### config.mk
export PLATFORM = ihp-sg13g2
export DESIGN_NAME = async_receiver
export DESIGN_NICKNAME = d
export VERILOG_FILES = /design/src/rtl/async_receiver.sv
export SDC_FILE = /design/constraint.sdc
export NUM_CORES = 1
export LEC_CHECK = 0
export BUFFER_PORTS_ARGS = -buffer_cell sg13g2_buf_2
export CAP_MARGIN = 20
export CORE_MARGIN = 17
export CORE_UTILIZATION = 39
export CTS_CLUSTER_DIAMETER = 200
export DETAILED_ROUTE_END_ITERATION = 16
export HOLD_SLACK_MARGIN = 0.05
export PLACE_DENSITY = 0.55
export SLEW_MARGIN = 20
export SYNTH_ARGS = -nofsm -noshare
export SYNTH_HDL_FRONTEND = slang
export SYNTH_SLANG_ARGS = --single-unit
### constraint.sdc
create_clock -name clk -period 3.4 [get_ports clk]
set_input_delay 1.02 -clock clk [delete_from_list [all_inputs] [get_ports clk]]
set_output_delay 1.02 -clock clk [all_outputs]
set_load 0.03 [all_outputs]
### src/rtl/async_receiver.sv
// UART receiver (8N1, LSB first). A fractional tick generator oversamples the line,
// a saturating counter filters glitches, and the FSM samples each bit near mid-cell.
module async_receiver #(
    parameter int ClkFrequency = 50000000,
    parameter int Baud         = 115200,
    parameter int Oversampling = 4
) (
    input  logic       clk,
    input  logic       rst,
    input  logic       RxD,
    output logic       RxD_data_ready,
    output logic [7:0] RxD_data
);

    localparam int          OsWidth  = $clog2(Oversampling);
    localparam logic [32:0] AccInc   = 33'(Baud) * 33'(Oversampling);
    localparam logic [32:0] AccLimit = 33'(ClkFrequency);

    localparam logic [3:0] IDLE  = 4'd0;
    localparam logic [3:0] START = 4'd1;
    localparam logic [3:0] BIT0  = 4'd2;
    localparam logic [3:0] BIT7  = 4'd9;
    localparam logic [3:0] STOP  = 4'd10;

    logic [32:0]        acc;
    logic [32:0]        accSum;
    logic               tick;
    logic [1:0]         rxSync;
    logic [1:0]         filtCnt;
    logic [1:0]         filtCntNext;
    logic               filtBit;
    logic [OsWidth-1:0] osCnt;
    logic               sampleNow;
    logic [3:0]         state;
    logic [7:0]         shiftReg;

    // Accumulator stays below ClkFrequency, so one extra bit above 32 covers the sum.
    assign accSum = acc + AccInc;
    assign tick   = (accSum >= AccLimit);

    always_ff @(posedge clk) begin
        if (rst) begin
            acc <= '0;
        end else if (tick) begin
            acc <= accSum - AccLimit;
        end else begin
            acc <= accSum;
        end
    end

    always_ff @(posedge clk) begin
        if (rst) begin
            rxSync <= 2'b11;
        end else begin
            rxSync <= {rxSync[0], RxD};
        end
    end

    always_comb begin
        filtCntNext = filtCnt;
        if (rxSync[1] && filtCnt != 2'd3) begin
            filtCntNext = filtCnt + 2'd1;
        end else if (!rxSync[1] && filtCnt != 2'd0) begin
            filtCntNext = filtCnt - 2'd1;
        end
    end

    // The filtered bit only flips once the counter saturates, giving hysteresis.
    always_ff @(posedge clk) begin
        if (rst) begin
            filtCnt <= 2'd3;
            filtBit <= 1'b1;
        end else if (tick) begin
            filtCnt <= filtCntNext;
            if (filtCntNext == 2'd3) begin
                filtBit <= 1'b1;
            end else if (filtCntNext == 2'd0) begin
                filtBit <= 1'b0;
            end
        end
    end

    always_ff @(posedge clk) begin
        if (rst || state == IDLE) begin
            osCnt <= '0;
        end else if (tick) begin
            osCnt <= osCnt + 1'b1;
        end
    end

    assign sampleNow = tick && (osCnt == OsWidth'(Oversampling / 2 - 1));

    always_ff @(posedge clk) begin
        if (rst) begin
            state          <= IDLE;
            shiftReg       <= 8'h00;
            RxD_data       <= 8'h00;
            RxD_data_ready <= 1'b0;
        end else begin
            RxD_data_ready <= 1'b0;
            case (state)
                IDLE: begin
                    if (tick && !filtBit) begin
                        state <= START;
                    end
                end
                START: begin
                    if (sampleNow) begin
                        state <= filtBit ? IDLE : BIT0;
                    end
                end
                STOP: begin
                    // A low stop bit is a framing error: the byte is dropped silently.
                    if (sampleNow) begin
                        if (filtBit) begin
                            RxD_data       <= shiftReg;
                            RxD_data_ready <= 1'b1;
                        end
                        state <= IDLE;
                    end
                end
                default: begin
                    if (state >= BIT0 && state <= BIT7) begin
                        if (sampleNow) begin
                            shiftReg <= {filtBit, shiftReg[7:1]};
                            state    <= state + 4'd1;
                        end
                    end else begin
                        state <= IDLE;
                    end
                end
            endcase
        end
    end

endmodule

==> results of run 1 <==
power breakdown:
part           internal [mW]  switching (mW)  total [mW]
combinational          0.209           0.243       0.452
clock                 0.0994           0.135       0.235
sequential             0.988          0.0710        1.06
worst register-to-register path: cells and delay by family (launching register included):
kind	cells	stage delay, ns
flip-flops	1	0.22
AO/OA/AOI/OAI	4	0.81
AND/OR/NAND/NOR	3	0.27
buffers and inverters	4	0.80
worst paths after layout:
path                            slack [ns]        end  startpoint
worst min-delay path                  0.29  rxSync[1]   rxSync[0]
worst max register to register        1.18   osCnt[1]     acc[16]
worst max-delay path                  1.18   osCnt[1]     acc[16]
worst min register to register        0.29  rxSync[1]   rxSync[0]
layout by cell type (no fill, tap or decap), drive strengths merged:
master  netlist  routed
and3          3       3
dfrbpq       54      54
or2           8       8
buf          19      38
nor2         31      31
o21ai        19      19
nand2b       14      14
nor2b        26      26
nand3b        6       6
mux2         19      19
a22oi         1       1
nand3        10      10
inv           4       6
and4          3       3
and2          5       5
or3           8       8
tiehi         1      54
nor3         17      17
nand4         2       2
xor2          4       4
xnor2        10      10
nand2        10      10
nor4          6       6
a21oi        24      24
a21o          6       6
or4           2       2
a221oi        4       4
metal layers:
metal   GRT usage  vias to the layer above  routed length (um)
Metal1          -                     1227                   -
Metal2      0.121                      936                4090
Metal3     0.0753                       11                3170
Metal4          0                        0                  30
Metal5          0                        -                   0
cell usage after synthesis:
| cell | count | share of area |
|---|---|---|
| a21o_1 | 6 | 0.014 |
| a21oi_1 | 24 | 0.041 |
| a221oi_1 | 4 | 0.011 |
| a22oi_1 | 1 | 0.0020 |
| and2_1 | 5 | 0.0085 |
| and3_1 | 2 | 0.0048 |
| and3_2 | 1 | 0.0024 |
| and4_1 | 3 | 0.0082 |
| buf_1 | 13 | 0.018 |
| buf_2 | 2 | 0.0034 |
| buf_4 | 4 | 0.011 |
| dfrbpq_1 | 54 | 0.50 |
| inv_1 | 4 | 0.0041 |
| mux2_1 | 19 | 0.065 |
| nand2_1 | 10 | 0.014 |
| nand2b_1 | 14 | 0.024 |
| nand3_1 | 10 | 0.017 |
| nand3b_1 | 6 | 0.014 |
| nand4_1 | 2 | 0.0041 |
| nor2_1 | 30 | 0.041 |
| nor2_2 | 1 | 0.0020 |
| nor2b_1 | 26 | 0.044 |
| nor3_1 | 17 | 0.029 |
| nor4_1 | 6 | 0.012 |
| o21ai_1 | 19 | 0.032 |
| or2_1 | 8 | 0.014 |
| or3_1 | 8 | 0.019 |
| or4_1 | 2 | 0.0054 |
| tiehi | 1 | 0.0014 |
| xnor2_1 | 10 | 0.027 |
| xor2_1 | 4 | 0.011 |
flip-flops by register name, indices dropped and copies added (netlist names):
name            count
acc                26
RxD_data            8
shiftReg            8
RxD_data_ready      1
filtBit             1
osCnt               2
state               4
rxSync              2
filtCnt             2
final cells by class:
| class | instances | area, sq um | area share |
|---|---|---|---|
| clock inverters | 2 | 10.9 | 0.00184 |
| clock buffers | 9 | 131 | 0.0221 |
| flip-flops and latches | 54 | 2650 | 0.447 |
| repair buffers | 29 | 230 | 0.0389 |
| tie cells | 54 | 392 | 0.0662 |
| inverters | 4 | 21.8 | 0.00368 |
| multi-input cells | 238 | 2490 | 0.420 |
cells by family (layout without fill, tap and decap cells):
kind of cell | count (synthesis) | count (layout) | synth area share
other | 1 | 54 | 0.00136
muxes | 19 | 19 | 0.0647
AOI/OAI and AO/OA | 54 | 54 | 0.100
DFF | 54 | 54 | 0.496
xor gates and xnor gates | 14 | 14 | 0.0381
buffers and inverters | 23 | 44 | 0.0361
and+or+nand+nor | 151 | 151 | 0.263
==> impl_metrics.toml, run 1 <==
[setup_path]
crit_cells = 11
end_kind = "register"
critPathArrivalTime_ns = 2.33
cp_slowest_stage_delay_ns = 0.30
crit_top_cell = "buf_1"
cp-start-kind = "register"
r2r_cells = 11
worstPathCellList = "or2_1 > a221oi_1 > buf_1 > o21ai_1 > a22oi_1 > buf_1 > buf_1 > buf_1 > o21ai_1 > nor2b_1 > nor3_1"
worstPathRequired_ns = 3.51
path_class = "register to register"
slowest_stage = "a221oi_1"
critical-path-top-delay-family = "compound AO/OA/AOI/OAI gates"
crit_buf_inv = 4
critPathMaxFanout = 8

[clock_tree]
clockRootBuffer = "buf_4"
clock-sinks = 54
cts.reportedPaths.clkPinSlew_ns = 0.05
postCtsHoldBufs = 0
cts_buffers = 9
post_cts_resized = 0
clk_latency_ns = 0.24
htree_levels = 3
post-cts-setup-buffer-count = 0
cts_tree = "done"
clockBufferDepth = 2

[global_routing]
grt_use_total = 0.0477
grt_pass1_vias = 2161
grt_max_degree = 9
grt-ovfl-total = 0
grt_pass1_wl_um = 12400
antenna_found_initial = 0

[power_and_ir_drop]
vdd_drop_max_mv = 3.03
power.total_mw = 1.75
power_density_nw_per_um2 = 295
leakage_nw = 476

[floorplan]
coreArea_sq_um = 13200
dieArea_sq_um = 22800
die_w_um = 151
start_util = 0.405
pin_count = 12
nWellTaps = 0
fp-row-count = 30
die_h_um = 151

[final_layout]
diodes = 0
drive_gt1_frac = 0.0564
final_util = 0.449
stdcell_count = 390
fillers = 787
final_area_sq_um = 5920
synthToLayoutAreaGrowth_pct = 11.0
fin_nets = 393

[synth]
syn_area_sq_um = 5330
synth_warnings = 1
seq_area_frac_synth = 0.496
postSynthCellCount = 316
synthDistinctLibCells = 31
synth_seq_cells = 54
avgSynthCellArea_sq_um = 16.9

[placement]
dp_cells = 379
pre_cts_ws_ns = 1.19
finalWeightedCongestion = 0.440
place_area_sq_um = 5780
portBuffers = 11
hpwl_um = 5490

[sta]
clock_skew_ns = 0.00390
max-slew-margin-rel = 0.824
period_needed_ns = 2.22
setup_slack_ns = 1.18
timing.final.max_slew_violations = 0
drv_fanout = 0
hold_viol = 0
setup_viol = 0
fmax_mhz = 450
setup_tns_ns = 0
fin_crit_sh = 0.654
tightest_slew_ns = 0.441
rsz0062_at_grt = "no"
holdWs_ns = 0.293

[drt]
vias = 2174
detail_route.wl_per_cell_um = 18.7
vias_per_cell = 5.57
drtIter0Drc = 151
first_pass_iters = 4
wl_um = 7280
ant_nets = 0
drcViolationCount = 0

[flow_run]
max_cap_violations = 0

[status]
outcome = "finished clean"

[min_path]
min_path_cells = 1
hold_path.class = "register to register"
Note: power is estimated with default switching activity, not from simulation.
==> run 2: changes to the inputs <==
- ABC_AREA: unset -> 1
- PLACE_DENSITY: 0.55 -> 0.57
- clock period: 3.4 -> 2 ns (I/O delays scaled with it)
==> run 2 against run 1 <==
  * The run now ends with negative setup slack unresolved
  * Hold slack got worse by 0.021 ns
  * Register-to-register slack lost 1.4 ns
  * Largest cell class is now multi-input combinational cells
  * Largest power group is now combinational cells
  * First-iteration DRC count down 26%
  * Critical endpoint is now state[2]
==> impl_metrics.toml, run 2 <==
[synth]
synthTopCellsByCount = "64 x nor2_1, 57 x nand2_1, 54 x dfrbpq_1"
ys.flop_type = "dfrbpq_1"
synth_seq_cells = 54
postSynthCellCount = 364
yosysTopAreaCell = "dfrbpq_1"
avgSynthCellArea_sq_um = 14.6
yosysMostFrequentCell = "nor2_1"
synthDistinctLibCells = 30
syn_area_sq_um = 5300
synth_area_leaders = "dfrbpq_1 50%, nor2_1 8.8%, nand2_1 7.8%"
synth_top_area_share = 0.499
seq_area_frac_synth = 0.499
synth_warnings = 1

[floorplan]
fp-row-count = 30
dieArea_sq_um = 22700
start_util = 0.402
pin_count = 12
nWellTaps = 0
die_w_um = 151
coreArea_sq_um = 13200
die_h_um = 151

[setup_path]
cp-start-kind = "register"
critPathArrivalTime_ns = 2.34
crit_top_cell = "nand2_2"
end_kind = "register"
critical-path-top-delay-family = "simple AND/OR/NAND/NOR gates"
path_class = "register to register"
slowest_stage = "dfrbpq_1"
crit_buf_inv = 5
r2r_cells = 22
critPathMaxFanout = 5
worstPathCellList = "nand2_2 > nor2_2 > nand2_2 > nand3_1 > nand4_1 > buf_2 > nor3_2 > nand3_1 > buf_2 > buf_2 > xnor2_1 > nor2_2 > nand2_2 > nor2_2 > nand3_1 > buf_8 > nand2_2 > buf_2 > nand2_2 > and2_2 > nor2_1 > nor2_1"
cp_slowest_stage_delay_ns = 0.20
rrSetupSlack_ns = -0.22
r2r_start = "acc[12]"
r2r-end = "state[2]"
worstPathRequired_ns = 2.12

[placement]
hpwl_um = 6270
place_area_sq_um = 6250
pre_cts_ws_ns = -0.167
finalWeightedCongestion = 0.450
portBuffers = 11

[global_routing]
grt_pass1_wl_um = 15900
grt_pass1_vias = 2733
antenna_found_initial = 0
grt_use_total = 0.0608
grt-ovfl-total = 0
grt_max_degree = 9

[sta]
clock_skew_ns = 0.00556
fin_crit_sh = 1.11
timing.final.max_slew_violations = 0
period_needed_ns = 2.22
drv_fanout = 0
tightest_slew_ns = 0.243
setup_slack_ns = -0.216
hold_viol = 0
fmax_mhz = 451
setup_viol = 50
rsz0062_at_grt = "yes"
max-slew-margin-rel = 0.903

[power_and_ir_drop]
vdd_drop_max_mv = 25.6
leakage_nw = 395
power_density_nw_per_um2 = 639

[final_layout]
final_util = 0.559
synthToLayoutAreaGrowth_pct = 39.0
reg_top3 = "acc (26), RxD_data (8), shiftReg (8)"
final_common_cell = "buf_1"
largest_reg_flops = 26
diodes = 0
fin_nets = 563
regArea_sq_um = 2650
top_register = "acc"
fillers = 764
layout_common_cells = "108 x buf_1, 54 x tiehi, 51 x dfrbpq_1"
final_area_sq_um = 7370
drive_gt1_frac = 0.255
multiInputGateArea_sq_um = 2710

[drt]
drcViolationCount = 0
vias = 2717
wl_metal4_um = 327
drtIter0Drc = 111
ant_nets = 0
first_pass_iters = 4
wl_um = 9470
detail_route.wl_per_cell_um = 16.9
vias_per_cell = 4.85
wirelength_metal2_um = 5640
wl_metal3_um = 3510

[clock_tree]
cts_tree = "done"
htree_levels = 3
clk_latency_ns = 0.23
clockBufferDepth = 2
clock-sinks = 54
cts_buffers = 9
clockRootBuffer = "buf_4"
cts.reportedPaths.clkPinSlew_ns = 0.05
postCtsHoldBufs = 0

[min_path]
hold_start = "rxSync[0]"
holdPathEnd = "rxSync[1]"
min_path_cells = 1
hold_path.class = "register to register"

[flow_run]
max_cap_violations = 0

[status]
outcome = "complete, but fails checks"
violations = "negative setup slack"
run 2: cell types whose count changed after synthesis, moves of 18 or more:
cell	delta
nand2_1	+47
nor2_1	+34
inv_1	+26
mux2_1	-19
nor2b_1	-18
run 2: cell families (layout without fill, tap and decap cells):
kind of cell              count (synthesis)  in the layout  synth area share
xor gates and xnor gates                 17             17            0.0466
and+or+nand+nor                         208            208             0.327
other                                     1             54           0.00137
buffers and inverters                    40            183            0.0493
DFF                                      54             54             0.499
AOI/OAI and AO/OA                        44             44            0.0764
run 2: worst max path at each step:
stage	startpoint	slack, ns	cells after the start	end
2_1_floorplan	acc[11]	-0.19	19	RxD_data[7]
3_3_place_gp	acc[13]	-0.11	21	RxD_data[1]
3_5_place_dp	acc[13]	-0.17	21	RxD_data[3]
4_1_cts	acc[13]	-0.10	22	RxD_data[4]
5_1_grt	acc[11]	-0.41	22	state[2]
6_report	acc[12]	-0.22	22	state[2]
run 2: layout make-up:
class                   count  share of cell area
multi-input cells         269               0.368
flip-flops and latches     54               0.360
repair buffers            141               0.173
tie cells                  54              0.0532
inverters                  31              0.0268
clock buffers               9              0.0177
clock inverters             2             0.00148
run 2: per-layer routing:
layer | vias up | GRT usage | share of wire
Metal3 | 52 | 0.0840 | 0.37
Metal1 | 1545 | - | -
Metal4 | 0 | 0.00183 | 0.035
Metal5 | - | 0 | 0
Metal2 | 1120 | 0.167 | 0.60
run 2: report_power, final:
group          total [mW]  switching (mW)  internal [mW]
clock network       0.409           0.239          0.169
logic                2.29            1.10           1.19
registers            2.01           0.132           1.87
total                4.71            1.47           3.23
run 2: worst register-to-register path, stage delays in order, from the launching register on:
cell and delay (ns):
dfrbpq_1 0.20, nand2_2 0.06, nor2_2 0.08, nand2_2 0.05
nand3_1 0.06, nand4_1 0.09, buf_2 0.12, nor3_2 0.12
nand3_1 0.14, buf_2 0.12, buf_2 0.08, xnor2_1 0.11
nor2_2 0.08, nand2_2 0.06, nor2_2 0.06, nand3_1 0.13
buf_8 0.12, nand2_2 0.05, buf_2 0.08, nand2_2 0.07
and2_2 0.13, nor2_1 0.06, nor2_1 0.04
run 2: timing repair:
item | 4_1_cts | 5_1_grt
setup endpoints to repair | 44 | 52
pin swaps | 27 | 35
gates resized for setup | 53 | 38
setup buffers | 75 | 9
run 2: metrics by stage:
stage	TNS [ns]	total power, mW	hold WS, ns	instances
finish	-6.55	4.71	0.272	560
global route	-16.44	5.02	0.299	560
CTS	-1.43	4.57	0.272	562
detailed placement	-4.29	3.49	0.262	481
global placement	-1.42	3.45	0.260	481
floorplan	-3.10	3.04	0.253	417
==> run 3: changes to the inputs <==
- BUFFER_PORTS_ARGS: -buffer_cell sg13g2_buf_2 -> unset
- DONT_BUFFER_PORTS: unset -> 1
- PLACE_DENSITY: 0.57 -> 0.56
==> run 3 against run 2 <==
  * The run still ends with negative setup slack unresolved
  * Sequential power about the same
  * Clock skew about the same
  * Non-clock buffer count decreased by 36
  * Fmax increased by 3.0%
==> impl_metrics.toml, run 3 (synthesis gave the netlist of run 2 again) <==
[status]
outcome = "complete, but fails checks"
violations = "negative setup slack"

[power_and_ir_drop]
power.total_mw = 4.51
leakage_nw = 416
vdd_drop_max_mv = 9.09
power_density_nw_per_um2 = 636

[sta]
holdWs_ns = 0.271
hold_viol = 0
fmax_mhz = 465
fin_crit_sh = 1.08
tightest_slew_ns = 0.210
period_needed_ns = 2.15
drv_fanout = 0
setup_viol = 43
timing.final.max_slew_violations = 0
rsz0062_at_grt = "yes"
max-slew-margin-rel = 0.916
clock_skew_ns = 0.00524
setup_tns_ns = -4.00
setup_slack_ns = -0.152

[setup_path]
crit_top_cell = "nand3_1"
worstPathCellList = "nand2_2 > nor2_2 > nand2_2 > nand3_1 > nand4_1 > buf_4 > nor3_2 > nand3_1 > buf_4 > nor2b_2 > nand3_1 > xor2_1 > nand3_1 > buf_2 > nand2_2 > buf_1 > nor2b_2 > buf_2 > nor2_1 > nor3_2"
slowest_stage = "dfrbpq_2"
path_class = "register to register"
critPathMaxFanout = 4
critPathArrivalTime_ns = 2.27
cp-start-kind = "register"
cp_slowest_stage_delay_ns = 0.20
end_kind = "register"
worstPathRequired_ns = 2.12

[floorplan]
start_util = 0.402
die_h_um = 151
coreArea_sq_um = 13200
die_w_um = 151
nWellTaps = 0
fp-row-count = 30
dieArea_sq_um = 22700
pin_count = 12

[drt]
drcViolationCount = 0
vias_per_cell = 4.87
ant_nets = 0
vias = 2554
detail_route.wl_per_cell_um = 16.3
wl_um = 8540
drtIter0Drc = 96
first_pass_iters = 4

[global_routing]
grt_pass1_wl_um = 15200
grt_max_degree = 28
antenna_found_initial = 0
grt-ovfl-total = 0
grt_use_total = 0.0577
grt_pass1_vias = 2735

[final_layout]
fillers = 751
largest_reg_flops = 26
layout_common_cells = "84 x buf_1, 54 x tiehi, 51 x dfrbpq_1"
diodes = 0
stdcell_count = 524
final_util = 0.538
fin_nets = 527
synthToLayoutAreaGrowth_pct = 33.7
final_area_sq_um = 7080
top_register = "acc"
reg_top3 = "acc (26), RxD_data (8), shiftReg (8)"
drive_gt1_frac = 0.239
final_common_cell = "buf_1"

[flow_run]
max_cap_violations = 0

[clock_tree]
clock-sinks = 54
postCtsHoldBufs = 0
clockRootBuffer = "buf_4"
cts.reportedPaths.clkPinSlew_ns = 0.05
cts_tree = "done"
clk_latency_ns = 0.24
clockBufferDepth = 2
cts_buffers = 9
htree_levels = 3

[placement]
place_area_sq_um = 6110
hpwl_um = 5790
finalWeightedCongestion = 0.450
pre_cts_ws_ns = -0.238
portBuffers = 0
dp_cells = 468

[min_path]
hold_path.class = "register to register"
==> run 3: cell count changes in the layout (fill, tap and decap cells not counted), sizes merged <==
| cell | delta |
|---|---|
| buf | -36 |
==> run 3: layout make-up <==
type                    instances  area [sq um]  area share
multi-input cells             269          2700       0.381
flip-flops and latches         54          2650       0.374
repair buffers                105          1020       0.144
tie cells                      54           392      0.0553
inverters                      31           180      0.0254
clock buffers                   9           131      0.0184
clock inverters                 2          10.9     0.00154
==> run 3: routing by layer <==
metal	routed length, um	track usage	vias up
Metal5	2	0	-
Metal4	148	0	2
Metal3	3420	0.0857	33
Metal2	4980	0.153	1052
Metal1	-	-	1467
==> run 3: timing repair <==
action / CTS / global route
pin swaps: 21 / 29
endpoints found under the setup margin: 45 / 52
setup buffers: 59 / 11
gates resized for setup: 58 / 36
endpoints found under the hold margin: 0 / 0
==> run 3: worst paths after layout <==
check / from / endpoint / slack [ns] / cells after the start
worst max-delay path: acc[14] / shiftReg[6] / -0.15 / 20
worst min-delay path: rxSync[0] / rxSync[1] / 0.27 / 1
worst max register to register: acc[14] / shiftReg[6] / -0.15 / 20
worst min register to register: rxSync[0] / rxSync[1] / 0.27 / 1
==> run 3: where the power goes <==
part | switching, mW | total [mW] | internal [mW]
combinational | 1.03 | 2.09 | 1.07
sequential | 0.131 | 2.01 | 1.87
clock | 0.238 | 0.408 | 0.169
total | 1.39 | 4.51 | 3.11
==> run 3: critical path, delay by kind of cell, from the launching register on <==
family	cells	cell delay, ns
and+or+nand+nor	14	1.17
DFF	1	0.20
buffers and inverters	5	0.53
xor gates and xnor gates	1	0.13
